<file path="src/rtl/uart_rx_deser_if.sv">
// uart_rx_deser_if -- handshake/bus bundle for the UART RX deserializer.
//   master : bit sampler + consumer side (drives strobes, config, ack)
//   slave  : deserializer (drives p_data, data_valid, parity_calc, busy, overrun)
// Signals:
//   clear        synchronous abort of partial frame / overrun / data_valid
//   deser_en     one-cycle strobe, sampled_bit carries a new data bit
//   sampled_bit  serial bit from the sampler
//   data_len     bits per frame (0 or >DATA_WIDTH means DATA_WIDTH)
//   msb_first    0: first bit is LSB, 1: first bit is MSB
//   data_ack     consumer has taken p_data
//   p_data       assembled frame, right-justified
//   data_valid   unconsumed frame present
//   parity_calc  XOR of the frame bits in p_data
//   busy         frame partially received
//   overrun      sticky: frame completed while previous one unacked
interface uart_rx_deser_if #(
   parameter int DATA_WIDTH = 8,
   parameter int LEN_W      = 4
);
   logic                  clear;
   logic                  deser_en;
   logic                  sampled_bit;
   logic [LEN_W-1:0]      data_len;
   logic                  msb_first;
   logic                  data_ack;
   logic [DATA_WIDTH-1:0] p_data;
   logic                  data_valid;
   logic                  parity_calc;
   logic                  busy;
   logic                  overrun;

   modport master (
      output clear, deser_en, sampled_bit, data_len, msb_first, data_ack,
      input  p_data, data_valid, parity_calc, busy, overrun
   );

   modport slave (
      input  clear, deser_en, sampled_bit, data_len, msb_first, data_ack,
      output p_data, data_valid, parity_calc, busy, overrun
   );
endinterface

</file>
<file path="src/rtl/uart_rx_deser.sv">
// uart_rx_deser -- collects one sampled bit per deser_en strobe into a frame
// of 1..DATA_WIDTH bits (length and bit order latched at the first bit), then
// publishes it on a registered p_data with valid/ack handshake, even-parity
// result and a sticky overrun flag.
// Ports:
//   CLK  clock, rising edge
//   RST  asynchronous active-low reset
//   rx   uart_rx_deser_if slave modport (strobes/config/ack in, frame out)
module uart_rx_deser #(
   parameter int DATA_WIDTH = 8,
   parameter int LEN_W      = 4
) (
   input  logic                  CLK,
   input  logic                  RST,
   uart_rx_deser_if.slave        rx
);

   typedef enum logic {IDLE, SHIFT} state_t;

   state_t                state_q, state_d;
   logic [LEN_W-1:0]      cnt_q, cnt_d;
   logic [LEN_W-1:0]      len_q, len_d;
   logic                  msb_q, msb_d;
   logic [DATA_WIDTH-1:0] shreg_q, shreg_d;
   logic                  acc_q, acc_d;
   logic [DATA_WIDTH-1:0] p_data_q, p_data_d;
   logic                  parity_q, parity_d;
   logic                  valid_q, valid_d;
   logic                  ovr_q, ovr_d;

   logic                  start;
   logic [LEN_W-1:0]      eff_len;
   logic [LEN_W-1:0]      frm_len;
   logic                  frm_msb;
   logic [LEN_W-1:0]      cnt_nx;
   logic [LEN_W-1:0]      bit_idx;
   logic [DATA_WIDTH-1:0] sr;
   logic                  acc_nx;

   assign eff_len = (rx.data_len == '0 || rx.data_len > LEN_W'(DATA_WIDTH))
                    ? LEN_W'(DATA_WIDTH) : rx.data_len;

   always_comb begin
      state_d  = state_q;
      cnt_d    = cnt_q;
      len_d    = len_q;
      msb_d    = msb_q;
      shreg_d  = shreg_q;
      acc_d    = acc_q;
      p_data_d = p_data_q;
      parity_d = parity_q;
      valid_d  = valid_q;
      ovr_d    = ovr_q;

      // A bit arriving in IDLE starts a fresh frame: use live config and a
      // cleared accumulator; otherwise continue with the latched frame.
      start   = (state_q == IDLE);
      frm_len = start ? eff_len : len_q;
      frm_msb = start ? rx.msb_first : msb_q;
      cnt_nx  = (start ? '0 : cnt_q) + LEN_W'(1);
      // k = cnt_nx-1; MSB-first lands at N-1-k = N-cnt_nx
      bit_idx = frm_msb ? (frm_len - cnt_nx) : (cnt_nx - LEN_W'(1));
      sr      = start ? '0 : shreg_q;
      for (int i = 0; i < DATA_WIDTH; i++)
         if (bit_idx == LEN_W'(i)) sr[i] = rx.sampled_bit;
      acc_nx  = (start ? 1'b0 : acc_q) ^ rx.sampled_bit;

      if (rx.clear) begin
         state_d = IDLE;
         cnt_d   = '0;
         shreg_d = '0;
         acc_d   = 1'b0;
         valid_d = 1'b0;
         ovr_d   = 1'b0;
      end else begin
         if (rx.data_ack && valid_q) valid_d = 1'b0;
         if (rx.deser_en) begin
            len_d = frm_len;
            msb_d = frm_msb;
            if (cnt_nx == frm_len) begin
               // Completion overrides the ack-clear above: new frame is valid.
               p_data_d = sr;
               parity_d = acc_nx;
               valid_d  = 1'b1;
               if (valid_q && !rx.data_ack) ovr_d = 1'b1;
               state_d  = IDLE;
               cnt_d    = '0;
               shreg_d  = '0;
               acc_d    = 1'b0;
            end else begin
               state_d  = SHIFT;
               cnt_d    = cnt_nx;
               shreg_d  = sr;
               acc_d    = acc_nx;
            end
         end
      end
   end

   always_ff @(posedge CLK or negedge RST) begin
      if (!RST) begin
         state_q  <= IDLE;
         cnt_q    <= '0;
         len_q    <= '0;
         msb_q    <= 1'b0;
         shreg_q  <= '0;
         acc_q    <= 1'b0;
         p_data_q <= '0;
         parity_q <= 1'b0;
         valid_q  <= 1'b0;
         ovr_q    <= 1'b0;
      end else begin
         state_q  <= state_d;
         cnt_q    <= cnt_d;
         len_q    <= len_d;
         msb_q    <= msb_d;
         shreg_q  <= shreg_d;
         acc_q    <= acc_d;
         p_data_q <= p_data_d;
         parity_q <= parity_d;
         valid_q  <= valid_d;
         ovr_q    <= ovr_d;
      end
   end

   assign rx.p_data      = p_data_q;
   assign rx.parity_calc = parity_q;
   assign rx.data_valid  = valid_q;
   assign rx.busy        = (state_q == SHIFT);
   assign rx.overrun     = ovr_q;

endmodule

</file>
<file path="src/flat_wrapper.sv">
// flat-port wrapper written by rule: the top's interface ports become plain ports
module uart_rx_deser_flat 
#(
   parameter int DATA_WIDTH = 8,
   parameter int LEN_W      = 4
)
  (CLK, RST, rx_clear, rx_deser_en, rx_sampled_bit, rx_data_len, rx_msb_first, rx_data_ack, rx_p_data, rx_data_valid, rx_parity_calc, rx_busy, rx_overrun);
  uart_rx_deser_if #(.DATA_WIDTH(DATA_WIDTH), .LEN_W(LEN_W)) rx_i ();
  input  logic CLK;
  input  logic RST;
  input wire logic [$bits(rx_i.clear)-1:0] rx_clear;
  input wire logic [$bits(rx_i.deser_en)-1:0] rx_deser_en;
  input wire logic [$bits(rx_i.sampled_bit)-1:0] rx_sampled_bit;
  input wire logic [$bits(rx_i.data_len)-1:0] rx_data_len;
  input wire logic [$bits(rx_i.msb_first)-1:0] rx_msb_first;
  input wire logic [$bits(rx_i.data_ack)-1:0] rx_data_ack;
  output wire logic [$bits(rx_i.p_data)-1:0] rx_p_data;
  output wire logic [$bits(rx_i.data_valid)-1:0] rx_data_valid;
  output wire logic [$bits(rx_i.parity_calc)-1:0] rx_parity_calc;
  output wire logic [$bits(rx_i.busy)-1:0] rx_busy;
  output wire logic [$bits(rx_i.overrun)-1:0] rx_overrun;
  assign rx_i.clear = rx_clear;
  assign rx_i.deser_en = rx_deser_en;
  assign rx_i.sampled_bit = rx_sampled_bit;
  assign rx_i.data_len = rx_data_len;
  assign rx_i.msb_first = rx_msb_first;
  assign rx_i.data_ack = rx_data_ack;
  assign rx_p_data = rx_i.p_data;
  assign rx_data_valid = rx_i.data_valid;
  assign rx_parity_calc = rx_i.parity_calc;
  assign rx_busy = rx_i.busy;
  assign rx_overrun = rx_i.overrun;
  uart_rx_deser #(.DATA_WIDTH(DATA_WIDTH), .LEN_W(LEN_W)) u_core (.CLK(CLK), .RST(RST), .rx(rx_i));
endmodule
</file>
<file path="config.mk">
export PLATFORM = asap7
export DESIGN_NAME = uart_rx_deser_flat
export DESIGN_NICKNAME = d
export VERILOG_FILES = /design/src/rtl/uart_rx_deser_if.sv /design/src/rtl/uart_rx_deser.sv /design/src/flat_wrapper.sv
export SDC_FILE = /design/constraint.sdc
export NUM_CORES = 1
export LEC_CHECK = 0
export BUFFER_PORTS_ARGS = -buffer_cell BUFx2_ASAP7_75t_R
export CAP_MARGIN = 20
export CORE_AREA = 1 1 10.2 6.8
export CORNER = BC
export CTS_BUF_LIST = BUFx8_ASAP7_75t_R
export DETAILED_ROUTE_END_ITERATION = 8
export DIE_AREA = 0 0 11.2 7.8
export GPL_TIMING_DRIVEN = 0
export PLACE_DENSITY = 0.93
export SYNTH_ARGS = -nofsm -noshare
export SYNTH_HDL_FRONTEND = slang
export SYNTH_SLANG_ARGS = --single-unit
</file>
<file path="constraint.sdc">
# times in ps, capacitances in fF
create_clock -name CLK -period 530 [get_ports CLK]
set_input_delay 79.5 -clock CLK [delete_from_list [all_inputs] [get_ports CLK]]
set_output_delay 79.5 -clock CLK [all_outputs]
set_load 5 [all_outputs]
</file>
==> results of run 1 <==
layout make-up:
class | count | area share [%]
tap | 42 | 3.22
clock inverter | 2 | 0.268
clock buffer | 6 | 2.76
tie | 30 | 3.45
buffer | 16 | 3.87
timing repair buffer | 22 | 4.22
sequential | 30 | 29.9
inverter | 30 | 3.45
multi-input combinational | 157 | 48.8
state kept, by name, indices dropped and copies added (netlist names):
register,count
u_core.rx.p_data,8
u_core.shreg_q,8
u_core.cnt_q,4
u_core.len_q,4
u_core.acc_q,1
u_core.msb_q,1
u_core.rx.busy,1
u_core.rx.data_valid,1
u_core.rx.overrun,1
u_core.rx.parity_calc,1
worst reg2reg max path, stage by stage, from the launching register on:
cell,delay (ps)
DFFASRHQNx1_ASAP7_75t_R,50
INVx1_ASAP7_75t_R,27
AO21x1_ASAP7_75t_R,28
AND2x2_ASAP7_75t_R,21
FAx1_ASAP7_75t_R,37
INVx1_ASAP7_75t_R,13
AND3x1_ASAP7_75t_R,22
OR3x1_ASAP7_75t_R,19
NOR2x1_ASAP7_75t_R,11
OA211x2_ASAP7_75t_R,31
OA211x2_ASAP7_75t_R,29
AO221x2_ASAP7_75t_R,27
worst paths after layout:
path | startpoint | to | slack (ps) | cells past startpoint
worst min register to register | u_core.rx.overrun$_DFFE_PN0P_ | u_core.rx.overrun$_DFFE_PN0P_ | 40 | 1
worst min-delay path | u_core.rx.overrun$_DFFE_PN0P_ | u_core.rx.overrun$_DFFE_PN0P_ | 40 | 1
worst max register to register | u_core.rx.busy$_DFFE_PN0P_ | u_core.shreg_q[0]$_DFFE_PN0P_ | 212 | 11
worst max-delay path | u_core.rx.busy$_DFFE_PN0P_ | u_core.shreg_q[0]$_DFFE_PN0P_ | 212 | 11
min in group asynchronous | RST | u_core.len_q[3]$_DFFE_PN0P_ | 58 | 1
max in group asynchronous | RST | u_core.rx.p_data[5]$_DFFE_PN0P_ | 451 | 1
cells in the final DEF, fill, tap and decap left out, drive strengths merged, types with 6 or more instances in the layout:
master / netlist / layout
AND5: 8 / 8
INV: 30 / 32
AND2: 15 / 15
XNOR2: 8 / 8
OA21: 6 / 6
TIEHI: 1 / 30
OAI22: 6 / 6
AO221: 16 / 16
NAND2: 10 / 10
OAI21: 12 / 12
OA211: 23 / 23
NOR2: 8 / 8
OR3: 9 / 9
BUF: 16 / 44
DFFASRHQN: 30 / 30
kinds of logic (layout without fill, tap and decap cells):
kind of cell	after synthesis	after routing	synth area share (%)
XOR/XNOR	10	10	4.98
AND/OR/NAND/NOR	65	65	18.9
buffers and inverters	46	76	8.50
AO/OA/AOI/OAI	80	80	31.8
flip-flops	30	30	34.7
adder cells (fa/ha/maj)	2	2	1.02
other	1	30	0.133
stage by stage:
stage | cells | setup slack (ps)
after floorplan | 263 | 223
after global placement | 327 | 194
after detailed placement | 327 | 192
after CTS | 335 | 216
after global routing | 335 | 206
final | 335 | 212
metal layers:
layer  up-vias  GRT usage, %  wire length (um)
M3         197          17.6               286
M7           -             0                 0
M5           0          2.17                14
M1         933             -                 -
M4          18          3.24                89
M2        1394          24.1               255
M6           0             0                 0
power by group:
group	switching, mW	internal (mW)	leakage [nW]
combinational	0.0644	0.0441	16.2
clock	0.0317	0.0520	0.962
sequential	0.00491	0.0662	3.17
total	0.101	0.162	20.3
==> report_table.html, run 1 <==
<table>
<tr><th>Metric</th><th>Value</th></tr>
<tr><th colspan="2">Yosys</th></tr>
<tr><td>Summed instance area of the synthesized netlist</td><td>32.8 um^2</td></tr>
<tr><td>Leading post-synthesis cells by instance count</td><td>DFFASRHQNx1_ASAP7_75t_R, INVx1_ASAP7_75t_R, OA211x2_ASAP7_75t_R, AND2x2_ASAP7_75t_R, AO221x1_ASAP7_75t_R</td></tr>
<tr><td>Cell type with the highest aggregate area in the netlist</td><td>DFFASRHQNx1_ASAP7_75t_R</td></tr>
<tr><td>Synth unique cells</td><td>36</td></tr>
<tr><td>Ys Warns</td><td>1</td></tr>
<tr><td>Main flop type after synthesis</td><td>DFFASRHQNx1_ASAP7_75t_R</td></tr>
<tr><td>Synthesis-stage register bit count</td><td>30</td></tr>
<tr><td>Post-Synthesis Mean Instance Area</td><td>roughly 0.14 um^2</td></tr>
<tr><td>Synthesized instance count</td><td>234</td></tr>
<tr><td>Sequential fraction of the synthesis area</td><td>34.7%</td></tr>
<tr><td>Dominant cells by area after synthesis</td><td>DFFASRHQNx1_ASAP7_75t_R, OA211x2_ASAP7_75t_R, AO221x1_ASAP7_75t_R, OAI21x1_ASAP7_75t_R, AND2x2_ASAP7_75t_R</td></tr>
<tr><td>Fraction of synthesis flops using an asynchronous set or reset pin</td><td>between 90% and 100%</td></tr>
<tr><td>Portion of synthesized cell area occupied by the leading cell type</td><td>34.7%</td></tr>
<tr><th colspan="2">Setup path</th></tr>
<tr><td>Ordered cell list for the critical path</td><td>INVx1, AO21x1, AND2x2, FAx1, INVx1, AND3x1, OR3x1, NOR2x1, OA211x2, OA211x2, AO221x2</td></tr>
<tr><td>Kind of critical path</td><td>reg -&gt; reg</td></tr>
<tr><td>Worst EP required</td><td>roughly 560 ps</td></tr>
<tr><td>Cell family with most CP delay</td><td>compound AO/OA/AOI/OAI gates</td></tr>
<tr><td>Crit path max fanout</td><td>8</td></tr>
<tr><td>Endpoint class of the critical path</td><td>register</td></tr>
<tr><td>Master of the slowest instance on the critical path</td><td>DFFASRHQNx1_ASAP7_75t_R</td></tr>
<tr><td>Crit path launch type</td><td>register</td></tr>
<tr><td>Arrival time worst endpoint</td><td>around 350 ps</td></tr>
<tr><td>Sum of buffers and inverters on the critical path</td><td>2</td></tr>
<tr><td>Largest stage delay, worst path</td><td>around 50 ps</td></tr>
<tr><th colspan="2">Route</th></tr>
<tr><td>Post-detailed-route via-to-cell ratio</td><td>about 7.6</td></tr>
<tr><td>Initial drt markers</td><td>between 90 and 100</td></tr>
<tr><td>Remaining number of nets flagged by the antenna check after routing</td><td>0</td></tr>
<tr><td>Via Count</td><td>2542</td></tr>
<tr><td>Post-detailed-route DRC marker count</td><td>0</td></tr>
<tr><td>First-pass DRT Iterations</td><td>4</td></tr>
<tr><td>Final Routed Wirelength</td><td>645 um</td></tr>
<tr><td>Post-DR wirelength/cell</td><td>1.93 um</td></tr>
<tr><th colspan="2">Final layout</th></tr>
<tr><td>Multi-input combinational cell area</td><td>approximately 19 um^2</td></tr>
<tr><td>Cell area after layout</td><td>38.0 um^2</td></tr>
<tr><td>Net count, final</td><td>304</td></tr>
<tr><td>Reg area</td><td>around 11 um^2</td></tr>
<tr><td>Area growth from synthesis to layout</td><td>16.0%</td></tr>
<tr><td>Final Core Density</td><td>73.5%</td></tr>
<tr><td>Fill count</td><td>264</td></tr>
<tr><td>Antenna fix cells</td><td>0</td></tr>
<tr><td>Share of cells above drive strength 1</td><td>38.2%</td></tr>
<tr><th colspan="2">Clocking</th></tr>
<tr><td>TritonCTS clock tree</td><td>built</td></tr>
<tr><td>Post-CTS setup buffers</td><td>0</td></tr>
<tr><td>Deepest level of the CTS H-tree</td><td>2</td></tr>
<tr><td>Clock latency on the worst-skew pair</td><td>36 ps</td></tr>
<tr><td>Number of buffers added to fix hold violations after cts</td><td>0</td></tr>
<tr><td>Gates resized, CTS repair</td><td>0</td></tr>
<tr><td>Clock buffer count from CTS</td><td>5</td></tr>
<tr><td>Clk sink count</td><td>30</td></tr>
<tr><td>Clock slew seen by the registers of the worst setup and hold paths</td><td>10 ps</td></tr>
<tr><td>Maximum clock insertion buffer count</td><td>2</td></tr>
<tr><td>Root cell of the clock tree</td><td>BUFx8_ASAP7_75t_R</td></tr>
<tr><th colspan="2">STA</th></tr>
<tr><td>Min Clock Period, post-route</td><td>318 ps</td></tr>
<tr><td>Final max-slew violation count</td><td>0</td></tr>
<tr><td>Worst slew margin</td><td>69.6%</td></tr>
<tr><td>Slew at the pin with the worst max-slew slack</td><td>approximately 100 ps</td></tr>
<tr><td>Setup repair after global routing missed its margin</td><td>false</td></tr>
<tr><td>Achievable Freq</td><td>about 3100 MHz</td></tr>
<tr><td>Total of endpoints with negative setup slack in the final report</td><td>0</td></tr>
<tr><td>Final hold slack</td><td>around 40 ps</td></tr>
<tr><td>Final sum of negative setup slack</td><td>0 ps</td></tr>
<tr><td>Clock Skew</td><td>1.96 ps</td></tr>
<tr><td>Final Cycle Share</td><td>60.0%</td></tr>
<tr><td>Final hold violations</td><td>0</td></tr>
<tr><th colspan="2">Power</th></tr>
<tr><td>Ratio of total power to cell area</td><td>6920 mW/mm^2</td></tr>
<tr><td>Max rail drop VDD</td><td>0.00294 V</td></tr>
<tr><td>Pwr Total</td><td>0.263 mW</td></tr>
<tr><td>Total leakage power</td><td>about 20 nW</td></tr>
<tr><th colspan="2">Placement</th></tr>
<tr><td>HPWL reported at the end of detailed placement</td><td>around 470 um</td></tr>
<tr><td>Area of placed instances</td><td>approximately 37 um^2</td></tr>
<tr><td>Port buffer count</td><td>22</td></tr>
<tr><td>Routability Congestion</td><td>0.548</td></tr>
<tr><th colspan="2">Min path</th></tr>
<tr><td>Worst hold-check path type</td><td>reg -&gt; reg</td></tr>
<tr><th colspan="2">Floorplan</th></tr>
<tr><td>I/O pins</td><td>23</td></tr>
<tr><td>Core footprint</td><td>just over 50 um^2</td></tr>
<tr><td>Die width</td><td>between 10 and 15 um</td></tr>
<tr><td>Number of rows created at floorplan</td><td>21</td></tr>
<tr><td>Initial core utilization</td><td>roughly 63%</td></tr>
<tr><td>Chip Height</td><td>around 8 um</td></tr>
<tr><td>Floorplan die area</td><td>87.4 um^2</td></tr>
<tr><th colspan="2">GRT</th></tr>
<tr><td>First-pass GRT wire length</td><td>1.06 mm</td></tr>
<tr><td>Largest net degree at the start of global routing</td><td>31</td></tr>
<tr><td>Number of global-route vias before repair</td><td>roughly 2300</td></tr>
<tr><td>Total track usage</td><td>9.58%</td></tr>
<tr><td>Sum of overflow across all layers after global routing</td><td>0</td></tr>
<tr><th colspan="2">Run</th></tr>
<tr><td>Max Cap Viol</td><td>0</td></tr>
<tr><th colspan="2">Outcome</th></tr>
<tr><td>Status</td><td>completed</td></tr>
</table>
Note: power is estimated with default switching activity, not from simulation.
==> run 2, diff against run 1 <==
--- a/config.mk
+++ b/config.mk
@@ -5,15 +5,16 @@
 export SDC_FILE = /design/constraint.sdc
 export NUM_CORES = 1
 export LEC_CHECK = 0
+export ABC_AREA = 1
 export BUFFER_PORTS_ARGS = -buffer_cell BUFx2_ASAP7_75t_R
 export CAP_MARGIN = 20
-export CORE_AREA = 1 1 10.2 6.8
+export CORE_AREA = 1 1 10.8 7.2
 export CORNER = BC
 export CTS_BUF_LIST = BUFx8_ASAP7_75t_R
 export DETAILED_ROUTE_END_ITERATION = 8
-export DIE_AREA = 0 0 11.2 7.8
+export DIE_AREA = 0 0 11.8 8.2
 export GPL_TIMING_DRIVEN = 0
-export PLACE_DENSITY = 0.93
+export PLACE_DENSITY = 0.88
 export SYNTH_ARGS = -nofsm -noshare
 export SYNTH_HDL_FRONTEND = slang
 export SYNTH_SLANG_ARGS = --single-unit
==> constraint.sdc (replaced) <==
# times in ps, capacitances in fF
create_clock -name CLK -period 319 [get_ports CLK]
set_input_delay 47.85 -clock CLK [delete_from_list [all_inputs] [get_ports CLK]]
set_output_delay 47.85 -clock CLK [all_outputs]
set_load 5 [all_outputs]
==> report_table.html, run 2 <==
<table>
<tr><th>Metric</th><th>Value</th></tr>
<tr><th colspan="2">Outcome</th></tr>
<tr><td>Status</td><td>completed</td></tr>
<tr><th colspan="2">Route</th></tr>
<tr><td>Post-detailed-route DRC marker count</td><td>0 (unchanged)</td></tr>
<tr><td>Post-detailed-route via-to-cell ratio</td><td>6.33 (-17%)</td></tr>
<tr><td>Post-DR wirelength/cell</td><td>1.62 um (-16%)</td></tr>
<tr><td>Final Routed Wirelength</td><td>595 um (-7.8%)</td></tr>
<tr><td>Wire length on M2</td><td>222 um (-13%)</td></tr>
<tr><td>Initial drt markers</td><td>19 (-81%)</td></tr>
<tr><td>Via Count</td><td>2328 (-8.4%)</td></tr>
<tr><td>Detailed-routed wire length on M4</td><td>82 um (-7.9%)</td></tr>
<tr><td>Remaining number of nets flagged by the antenna check after routing</td><td>0 (unchanged)</td></tr>
<tr><td>First-pass DRT Iterations</td><td>3 (-1)</td></tr>
<tr><td>Routed M3 length</td><td>279 um (-2.4%)</td></tr>
<tr><th colspan="2">Final layout</th></tr>
<tr><td>Net count, final</td><td>335 (+10%)</td></tr>
<tr><td>Share of cells above drive strength 1</td><td>25.3% (-13 points)</td></tr>
<tr><td>Most common library cell in the layout ignoring fill and taps</td><td>INVx1_ASAP7_75t_R</td></tr>
<tr><td>Fill count</td><td>268 (+1.5%)</td></tr>
<tr><td>Reg area</td><td>11.4 um^2 (unchanged)</td></tr>
<tr><td>Antenna fix cells</td><td>0 (unchanged)</td></tr>
<tr><td>Most frequent cells in the layout</td><td>INVx1_ASAP7_75t_R, NAND2x1_ASAP7_75t_R, NOR2x1_ASAP7_75t_R, DFFASRHQNx1_ASAP7_75t_R, TIEHIx1_ASAP7_75t_R</td></tr>
<tr><td>Area growth from synthesis to layout</td><td>15.6%</td></tr>
<tr><td>Multi-input combinational cell area</td><td>20.3 um^2 (+9.1%)</td></tr>
<tr><td>Final Core Density</td><td>69.3% (-4.1 points)</td></tr>
<tr><th colspan="2">Yosys</th></tr>
<tr><td>Cell type with the highest aggregate area in the netlist</td><td>DFFASRHQNx1_ASAP7_75t_R</td></tr>
<tr><td>Summed instance area of the synthesized netlist</td><td>34.8 um^2 (+6.3%)</td></tr>
<tr><td>Sequential fraction of the synthesis area</td><td>32.6% (-2.0 points)</td></tr>
<tr><td>Leading post-synthesis cells by instance count</td><td>INVx1_ASAP7_75t_R, NAND2x1_ASAP7_75t_R, NOR2x1_ASAP7_75t_R, DFFASRHQNx1_ASAP7_75t_R, OAI21x1_ASAP7_75t_R</td></tr>
<tr><td>Dominant cells by area after synthesis</td><td>DFFASRHQNx1_ASAP7_75t_R, NAND2x1_ASAP7_75t_R, OAI21x1_ASAP7_75t_R, NOR2x1_ASAP7_75t_R, NAND2x2_ASAP7_75t_R</td></tr>
<tr><td>Ys Warns</td><td>1 (unchanged)</td></tr>
<tr><td>Portion of synthesized cell area occupied by the leading cell type</td><td>32.6% (-2.0 points)</td></tr>
<tr><td>Most used standard cell by instance count after synthesis</td><td>INVx1_ASAP7_75t_R</td></tr>
<tr><td>Main flop type after synthesis</td><td>DFFASRHQNx1_ASAP7_75t_R</td></tr>
<tr><td>Synthesis-stage register bit count</td><td>30 (unchanged)</td></tr>
<tr><td>Synthesized instance count</td><td>265 (+13%)</td></tr>
<tr><td>Synth unique cells</td><td>33 (-8.3%)</td></tr>
<tr><td>Fraction of synthesis flops using an asynchronous set or reset pin</td><td>100% (unchanged)</td></tr>
<tr><td>Post-Synthesis Mean Instance Area</td><td>0.131 um^2 (-6.2%)</td></tr>
<tr><th colspan="2">Placement</th></tr>
<tr><td>Port buffer count</td><td>22 (unchanged)</td></tr>
<tr><td>HPWL reported at the end of detailed placement</td><td>472 um (-0.34%)</td></tr>
<tr><td>Post-placement worst setup slack</td><td>6.55 ps (-186 ps)</td></tr>
<tr><td>Routability Congestion</td><td>0.534 (-2.5%)</td></tr>
<tr><th colspan="2">STA</th></tr>
<tr><td>Total of endpoints with negative setup slack in the final report</td><td>0 (unchanged)</td></tr>
<tr><td>Final Cycle Share</td><td>96.6% (+37 points)</td></tr>
<tr><td>Worst slew margin</td><td>68.1% (-1.5 points)</td></tr>
<tr><td>Achievable Freq</td><td>3250 MHz (+3.2%)</td></tr>
<tr><td>Min Clock Period, post-route</td><td>308 ps (-9.83 ps)</td></tr>
<tr><td>Final sum of negative setup slack</td><td>0 ps (unchanged)</td></tr>
<tr><td>Final setup margin</td><td>10.8 ps (-201 ps)</td></tr>
<tr><td>Clock Skew</td><td>1.72 ps (-0.235 ps)</td></tr>
<tr><td>Setup repair after global routing missed its margin</td><td>false</td></tr>
<tr><td>Slew at the pin with the worst max-slew slack</td><td>102 ps (+4.68 ps)</td></tr>
<tr><td>Final hold violations</td><td>0 (unchanged)</td></tr>
<tr><td>Final max-slew violation count</td><td>0 (unchanged)</td></tr>
<tr><th colspan="2">GRT</th></tr>
<tr><td>Largest net degree at the start of global routing</td><td>31 (unchanged)</td></tr>
<tr><td>Number of global-route vias before repair</td><td>2183 (-5.8%)</td></tr>
<tr><td>Total track usage</td><td>7.98% (-1.6 points)</td></tr>
<tr><td>Sum of overflow across all layers after global routing</td><td>0 (unchanged)</td></tr>
<tr><td>First-pass GRT wire length</td><td>992 um (-6.4%)</td></tr>
<tr><th colspan="2">Clocking</th></tr>
<tr><td>Clk sink count</td><td>30 (unchanged)</td></tr>
<tr><td>Number of buffers added to fix hold violations after cts</td><td>0 (unchanged)</td></tr>
<tr><td>Maximum clock insertion buffer count</td><td>2 (unchanged)</td></tr>
<tr><td>Clock slew seen by the registers of the worst setup and hold paths</td><td>11 ps (about the same)</td></tr>
<tr><td>Clock buffer count from CTS</td><td>5 (unchanged)</td></tr>
<tr><td>TritonCTS clock tree</td><td>built</td></tr>
<tr><td>Clock latency on the worst-skew pair</td><td>36 ps (about the same)</td></tr>
<tr><td>Deepest level of the CTS H-tree</td><td>2 (unchanged)</td></tr>
<tr><td>Root cell of the clock tree</td><td>BUFx8_ASAP7_75t_R</td></tr>
<tr><th colspan="2">Power</th></tr>
<tr><td>Max rail drop VDD</td><td>0.00520 V (+77%)</td></tr>
<tr><td>Total internal power</td><td>0.269 mW (+66%)</td></tr>
<tr><td>Total leakage power</td><td>20.8 nW (+2.7%)</td></tr>
<tr><td>Share of total power consumed by net switching</td><td>41.5% (+3.1 points)</td></tr>
<tr><td>Flop pwr share</td><td>26.6% (-0.4 points)</td></tr>
<tr><td>Relative contribution of the clock network to total power</td><td>31.1% (-0.7 points)</td></tr>
<tr><td>Ratio of total power to cell area</td><td>11400 mW/mm^2 (+65%)</td></tr>
<tr><td>Pwr Total</td><td>0.459 mW (+74%)</td></tr>
<tr><td>Net switching power of the design</td><td>0.190 mW (+89%)</td></tr>
<tr><td>Combinational group share of total power</td><td>42.3% (+1.1 points)</td></tr>
<tr><th colspan="2">Setup path</th></tr>
<tr><td>Arrival time worst endpoint</td><td>331 ps (-19 ps)</td></tr>
<tr><td>Crit path launch type</td><td>register</td></tr>
<tr><td>Reg2Reg Setup Slack</td><td>11 ps (-201 ps)</td></tr>
<tr><td>Kind of critical path</td><td>reg -&gt; reg</td></tr>
<tr><td>Endpoint class of the critical path</td><td>register</td></tr>
<tr><td>Crit path max fanout</td><td>10 (+2)</td></tr>
<tr><td>Worst EP required</td><td>342 ps (-220 ps)</td></tr>
<tr><th colspan="2">Min path</th></tr>
<tr><td>Worst hold-check path type</td><td>in -&gt; reg</td></tr>
<tr><th colspan="2">Floorplan</th></tr>
<tr><td>Die width</td><td>11.8 um (+5.4%)</td></tr>
<tr><td>I/O pins</td><td>23 (unchanged)</td></tr>
<tr><td>Chip Height</td><td>8.20 um (+5.1%)</td></tr>
<tr><td>Number of rows created at floorplan</td><td>22 (+4.8%)</td></tr>
<tr><td>Initial core utilization</td><td>60.0% (-3.3 points)</td></tr>
<tr><td>Floorplan die area</td><td>96.8 um^2 (+11%)</td></tr>
<tr><td>Core footprint</td><td>58.1 um^2 (+12%)</td></tr>
<tr><th colspan="2">Run</th></tr>
<tr><td>Max Cap Viol</td><td>0 (unchanged)</td></tr>
</table>
==> run 2: cell count changes after synthesis, moves of 14 or more <==
cell	change
AO221x1_ASAP7_75t_R	-14
AOI21x1_ASAP7_75t_R	+14
NAND2x1_ASAP7_75t_R	+27
NAND2x2_ASAP7_75t_R	+18
NOR2x1_ASAP7_75t_R	+24
OA211x2_ASAP7_75t_R	-23
OAI21x1_ASAP7_75t_R	+14
==> run 2: final timing paths <==
| check | to | cells past startpoint | from |
|---|---|---|---|
| worst max-delay path | u_core.rx.p_data[6]$_DFFE_PN0P_ | 16 | u_core.rx.busy$_DFFE_PN0P_ |
| worst min-delay path | u_core.rx.overrun$_DFFE_PN0P_ | 2 | rx_clear |
| worst max register to register | u_core.rx.p_data[6]$_DFFE_PN0P_ | 16 | u_core.rx.busy$_DFFE_PN0P_ |
| worst min register to register | u_core.rx.overrun$_DFFE_PN0P_ | 1 | u_core.rx.overrun$_DFFE_PN0P_ |
| max in group asynchronous | u_core.shreg_q[7]$_DFFE_PN0P_ | 1 | RST |
| min in group asynchronous | u_core.rx.p_data[2]$_DFFE_PN0P_ | 1 | RST |
==> run 2: critical path, stage by stage, from the launching register on <==
cell and delay [ps]:
DFFASRHQNx1_ASAP7_75t_R 47, BUFx12f_ASAP7_75t_R 19, INVx4_ASAP7_75t_R 11, NOR2x2_ASAP7_75t_R 12, NAND2x1_ASAP7_75t_R 9, NAND2x1_ASAP7_75t_R 13
NOR2x1_ASAP7_75t_R 17, INVx2_ASAP7_75t_R 14, FAx1_ASAP7_75t_R 20, XNOR2x1_ASAP7_75t_R 20, AO21x1_ASAP7_75t_R 18, BUFx4f_ASAP7_75t_R 19
INVx3_ASAP7_75t_R 14, NOR2x2_ASAP7_75t_R 16, AOI21x1_ASAP7_75t_R 17, OAI21x1_ASAP7_75t_R 12, NAND2x2_ASAP7_75t_R 9
==> run 2: power by group through the flow <==
| stage | logic, mW | registers, mW | clock network [mW] |
|---|---|---|---|
| finish | 0.194 | 0.122 | 0.143 |
| global route | 0.201 | 0.123 | 0.148 |
| CTS | 0.193 | 0.122 | 0.143 |
| detailed placement | 0.192 | 0.124 | 0 |
| global placement | 0.191 | 0.124 | 0 |
| floorplan | 0.164 | 0.123 | 0 |
==> run 2: through the flow <==
step                      cell area, um^2  cells  hold WS (ps)
final                                40.3    368          20.9
after global routing                 40.3    368          21.1
after CTS                            40.2    368          20.6
after detailed placement             39.0    360          39.8
after global placement               39.0    360          39.6
after floorplan                      36.1    294          30.9
==> run 2: area by class of cell <==
class	count	share of cell area, %
timing repair buffer	22	3.98
buffer	8	2.79
sequential	30	28.3
tap	44	3.19
multi-input combinational	181	50.3
clock inverter	2	0.362
inverter	45	5.22
clock buffer	6	2.61
tie	30	3.26
==> run 2: what timing repair did <==
action,in CTS,in global routing
resized for setup,0,2
endpoints found under the setup margin,0,15
setup buffers,0,0
==> run 2: logic make-up after synthesis <==
group / count (synthesis) / share of synthesized area, %
simple gates: 110 / 33.8
compound gates: 62 / 19.8
buf+inv: 53 / 9.21
flops: 30 / 32.6
xor+xnor: 8 / 3.77
fa+ha+maj: 1 / 0.586
other cells: 1 / 0.126
==> run 2: routing by layer <==
metal	global-route usage, %	up-vias	share of wire (%)
M6	0	0	0
M5	1.71	0	1.7
M4	3.34	17	14
M1	-	910	-
M7	0	-	0
M3	14.9	157	47
M2	19.2	1244	37
==> run 3, diff against run 2 <==
--- a/config.mk
+++ b/config.mk
@@ -5,14 +5,13 @@
 export SDC_FILE = /design/constraint.sdc
 export NUM_CORES = 1
 export LEC_CHECK = 0
-export ABC_AREA = 1
 export BUFFER_PORTS_ARGS = -buffer_cell BUFx2_ASAP7_75t_R
 export CAP_MARGIN = 20
-export CORE_AREA = 1 1 10.8 7.2
+export CORE_AREA = 1 1 10.6 7
 export CORNER = BC
 export CTS_BUF_LIST = BUFx8_ASAP7_75t_R
 export DETAILED_ROUTE_END_ITERATION = 8
-export DIE_AREA = 0 0 11.8 8.2
+export DIE_AREA = 0 0 11.6 8
 export GPL_TIMING_DRIVEN = 0
 export PLACE_DENSITY = 0.88
 export SYNTH_ARGS = -nofsm -noshare
==> report_table.html, run 3 (synthesis gave the netlist of run 1 again) <==
<table>
<tr><th>Metric</th><th>Value</th></tr>
<tr><th colspan="2">Run</th></tr>
<tr><td>Max Cap Viol</td><td>0 (unchanged)</td></tr>
<tr><th colspan="2">Final layout</th></tr>
<tr><td>Most frequent cells in the layout</td><td>BUFx2_ASAP7_75t_R, INVx1_ASAP7_75t_R, DFFASRHQNx1_ASAP7_75t_R, TIEHIx1_ASAP7_75t_R, OA211x2_ASAP7_75t_R</td></tr>
<tr><td>Final Instance Count excl. Fillers</td><td>337 (-8.4%)</td></tr>
<tr><td>Most common library cell in the layout ignoring fill and taps</td><td>BUFx2_ASAP7_75t_R</td></tr>
<tr><td>Share of cells above drive strength 1</td><td>39.0% (+14 points)</td></tr>
<tr><td>Antenna fix cells</td><td>0 (unchanged)</td></tr>
<tr><td>Net count, final</td><td>306 (-8.7%)</td></tr>
<tr><td>Fill count</td><td>305 (+14%)</td></tr>
<tr><td>Cell area after layout</td><td>38.2 um^2 (-5.1%)</td></tr>
<tr><td>Area growth from synthesis to layout</td><td>16.6%</td></tr>
<tr><th colspan="2">Clocking</th></tr>
<tr><td>Clk sink count</td><td>30 (unchanged)</td></tr>
<tr><td>Clock buffer count from CTS</td><td>5 (unchanged)</td></tr>
<tr><td>Deepest level of the CTS H-tree</td><td>2 (unchanged)</td></tr>
<tr><td>Clock slew seen by the registers of the worst setup and hold paths</td><td>11 ps (about the same)</td></tr>
<tr><td>Maximum clock insertion buffer count</td><td>2 (unchanged)</td></tr>
<tr><td>Clock latency on the worst-skew pair</td><td>36 ps (about the same)</td></tr>
<tr><td>TritonCTS clock tree</td><td>built</td></tr>
<tr><td>Number of buffers added to fix hold violations after cts</td><td>0 (unchanged)</td></tr>
<tr><td>Root cell of the clock tree</td><td>BUFx8_ASAP7_75t_R</td></tr>
<tr><th colspan="2">Floorplan</th></tr>
<tr><td>Number of rows created at floorplan</td><td>21 (-4.5%)</td></tr>
<tr><td>Chip Height</td><td>8 um (-2.4%)</td></tr>
<tr><td>Floorplan die area</td><td>92.8 um^2 (-4.1%)</td></tr>
<tr><td>Die width</td><td>11.6 um (-1.7%)</td></tr>
<tr><td>Core footprint</td><td>54.2 um^2 (-6.7%)</td></tr>
<tr><td>Initial core utilization</td><td>60.5% (+0.48 points)</td></tr>
<tr><td>I/O pins</td><td>23 (unchanged)</td></tr>
<tr><th colspan="2">STA</th></tr>
<tr><td>Final max-slew violation count</td><td>0 (unchanged)</td></tr>
<tr><td>Achievable Freq</td><td>3210 MHz (-1.0%)</td></tr>
<tr><td>Min Clock Period, post-route</td><td>311 ps (+3.13 ps)</td></tr>
<tr><td>Clock Skew</td><td>1.77 ps (+0.0463 ps)</td></tr>
<tr><td>Worst slew margin</td><td>70.4% (+2.3 points)</td></tr>
<tr><td>Total of endpoints with negative setup slack in the final report</td><td>0 (unchanged)</td></tr>
<tr><td>Final Cycle Share</td><td>97.6% (+0.98 points)</td></tr>
<tr><td>Final hold slack</td><td>22.0 ps (+1.07 ps)</td></tr>
<tr><td>Final hold violations</td><td>0 (unchanged)</td></tr>
<tr><td>Slew at the pin with the worst max-slew slack</td><td>94.7 ps (-7.38 ps)</td></tr>
<tr><td>Final setup margin</td><td>7.70 ps (-3.13 ps)</td></tr>
<tr><th colspan="2">Route</th></tr>
<tr><td>Remaining number of nets flagged by the antenna check after routing</td><td>0 (unchanged)</td></tr>
<tr><td>Final Routed Wirelength</td><td>656 um (+10%)</td></tr>
<tr><td>Post-detailed-route DRC marker count</td><td>0 (unchanged)</td></tr>
<tr><td>Post-DR wirelength/cell</td><td>1.95 um (+20%)</td></tr>
<tr><td>Initial drt markers</td><td>83 (+64)</td></tr>
<tr><td>Post-detailed-route via-to-cell ratio</td><td>7.48 (+18%)</td></tr>
<tr><td>Via Count</td><td>2522 (+8.3%)</td></tr>
<tr><td>First-pass DRT Iterations</td><td>4 (+1)</td></tr>
<tr><th colspan="2">Placement</th></tr>
<tr><td>Count of placed standard cells including taps</td><td>327 (-9.2%)</td></tr>
<tr><td>HPWL reported at the end of detailed placement</td><td>496 um (+5.0%)</td></tr>
<tr><td>Routability Congestion</td><td>0.565 (+5.8%)</td></tr>
<tr><td>Post-placement worst setup slack</td><td>2.60 ps (-3.95 ps)</td></tr>
<tr><td>Port buffer count</td><td>22 (unchanged)</td></tr>
<tr><td>Area of placed instances</td><td>36.9 um^2 (-5.4%)</td></tr>
<tr><th colspan="2">Power</th></tr>
<tr><td>Max rail drop VDD</td><td>0.00483 V (-7.1%)</td></tr>
<tr><td>Combinational group share of total power</td><td>41.5% (-0.8 points)</td></tr>
<tr><td>Pwr Total</td><td>0.437 mW (-4.7%)</td></tr>
<tr><td>Net switching power of the design</td><td>0.167 mW (-12%)</td></tr>
<tr><td>Flop pwr share</td><td>27.0% (+0.4 points)</td></tr>
<tr><td>Total leakage power</td><td>20.4 nW (-1.8%)</td></tr>
<tr><td>Total internal power</td><td>0.271 mW (+0.75%)</td></tr>
<tr><td>Ratio of total power to cell area</td><td>11400 mW/mm^2 (+0.35%)</td></tr>
<tr><td>Relative contribution of the clock network to total power</td><td>31.5% (+0.4 points)</td></tr>
<tr><td>Share of total power consumed by net switching</td><td>38.1% (-3.4 points)</td></tr>
<tr><th colspan="2">Setup path</th></tr>
<tr><td>Worst EP required</td><td>350 ps (+8 ps)</td></tr>
<tr><td>Kind of critical path</td><td>reg -&gt; reg</td></tr>
<tr><td>Endpoint class of the critical path</td><td>register</td></tr>
<tr><td>Arrival time worst endpoint</td><td>342 ps (+11 ps)</td></tr>
<tr><td>Crit path max fanout</td><td>5 (-5)</td></tr>
<tr><td>Crit path launch type</td><td>register</td></tr>
<tr><th colspan="2">GRT</th></tr>
<tr><td>Sum of overflow across all layers after global routing</td><td>0 (unchanged)</td></tr>
<tr><td>Largest net degree at the start of global routing</td><td>31 (unchanged)</td></tr>
<tr><td>Number of global-route vias before repair</td><td>2294 (+5.1%)</td></tr>
<tr><td>Total track usage</td><td>8.76% (+0.78 points)</td></tr>
<tr><td>First-pass GRT wire length</td><td>1.07 mm (+8.3%)</td></tr>
<tr><th colspan="2">Min path</th></tr>
<tr><td>Worst hold-check path type</td><td>in -&gt; reg</td></tr>
<tr><th colspan="2">Outcome</th></tr>
<tr><td>Status</td><td>completed</td></tr>
</table>
[run 3: worst max-delay path: stages (launching register included)]
cell and delay (ps):
DFFASRHQNx1_ASAP7_75t_R 61, XNOR2x1_ASAP7_75t_R 25, OR2x2_ASAP7_75t_R 20, BUFx6f_ASAP7_75t_R 14, FAx1_ASAP7_75t_R 37, INVx1_ASAP7_75t_R 12, AND3x1_ASAP7_75t_R 22, OR3x1_ASAP7_75t_R 19
NOR2x1_ASAP7_75t_R 10, OA211x2_ASAP7_75t_R 31, OA211x2_ASAP7_75t_R 29, AO221x2_ASAP7_75t_R 26
[run 3: per-stage QoR]
| stage | TNS, ps | utilization [%] |
|---|---|---|
| 4_1_cts | 0 | 70.2 |
| 6_report | 0 | 70.5 |
| 5_1_grt | -1.34 | 70.5 |
| 3_5_place_dp | 0 | 68.0 |
| 2_1_floorplan | 0 | - |
| 3_3_place_gp | 0 | 68.0 |
[run 3: layout make-up]
type / count / area (um^2) / share of cell area [%]
sequential: 30 / 11.4 / 29.8
buffer: 16 / 1.47 / 3.85
tap: 42 / 1.22 / 3.20
timing repair buffer: 24 / 1.78 / 4.65
tie: 30 / 1.31 / 3.43
inverter: 30 / 1.33 / 3.47
clock inverter: 2 / 0.102 / 0.267
multi-input combinational: 157 / 18.6 / 48.6
clock buffer: 6 / 1.05 / 2.75
[run 3: power groups by stage]
stage	Combinational [mW]	Sequential, mW	Clock [mW]
global placement	0.176	0.120	0
detailed placement	0.178	0.120	0
global route	0.189	0.119	0.145
finish	0.182	0.118	0.138
floorplan	0.151	0.119	0
CTS	0.179	0.118	0.140
[run 3: timing repair]
action / CTS / global route
hold endpoints to repair: 0 / 0
endpoints found under the setup margin: 0 / 16
setup buffers: 0 / 2
gates resized for setup: 0 / 1
[run 3: layer usage]
layer	up-vias	GRT usage (%)	share of wire, %	wire length, um
M3	220	15.3	44	287
M5	0	1.51	1.7	11
M2	1345	23.9	41	267
M6	0	0	0	0
M1	937	-	-	-
M7	-	0	0	0
M4	20	2.56	14	90
[run 3: worst paths after layout]
check / cells after the start / to / from / slack [ps]
max reg2reg: 11 / u_core.shreg_q[0]$_DFFE_PN0P_ / u_core.cnt_q[1]$_DFFE_PN0P_ / 8
max in group asynchronous: 1 / u_core.acc_q$_DFFE_PN0P_ / RST / 272
min reg2reg: 1 / u_core.rx.overrun$_DFFE_PN0P_ / u_core.rx.overrun$_DFFE_PN0P_ / 41
min: 2 / u_core.rx.overrun$_DFFE_PN0P_ / rx_clear / 22
max: 11 / u_core.shreg_q[0]$_DFFE_PN0P_ / u_core.cnt_q[1]$_DFFE_PN0P_ / 8
min in group asynchronous: 1 / u_core.len_q[1]$_DFFE_PN0P_ / RST / 27
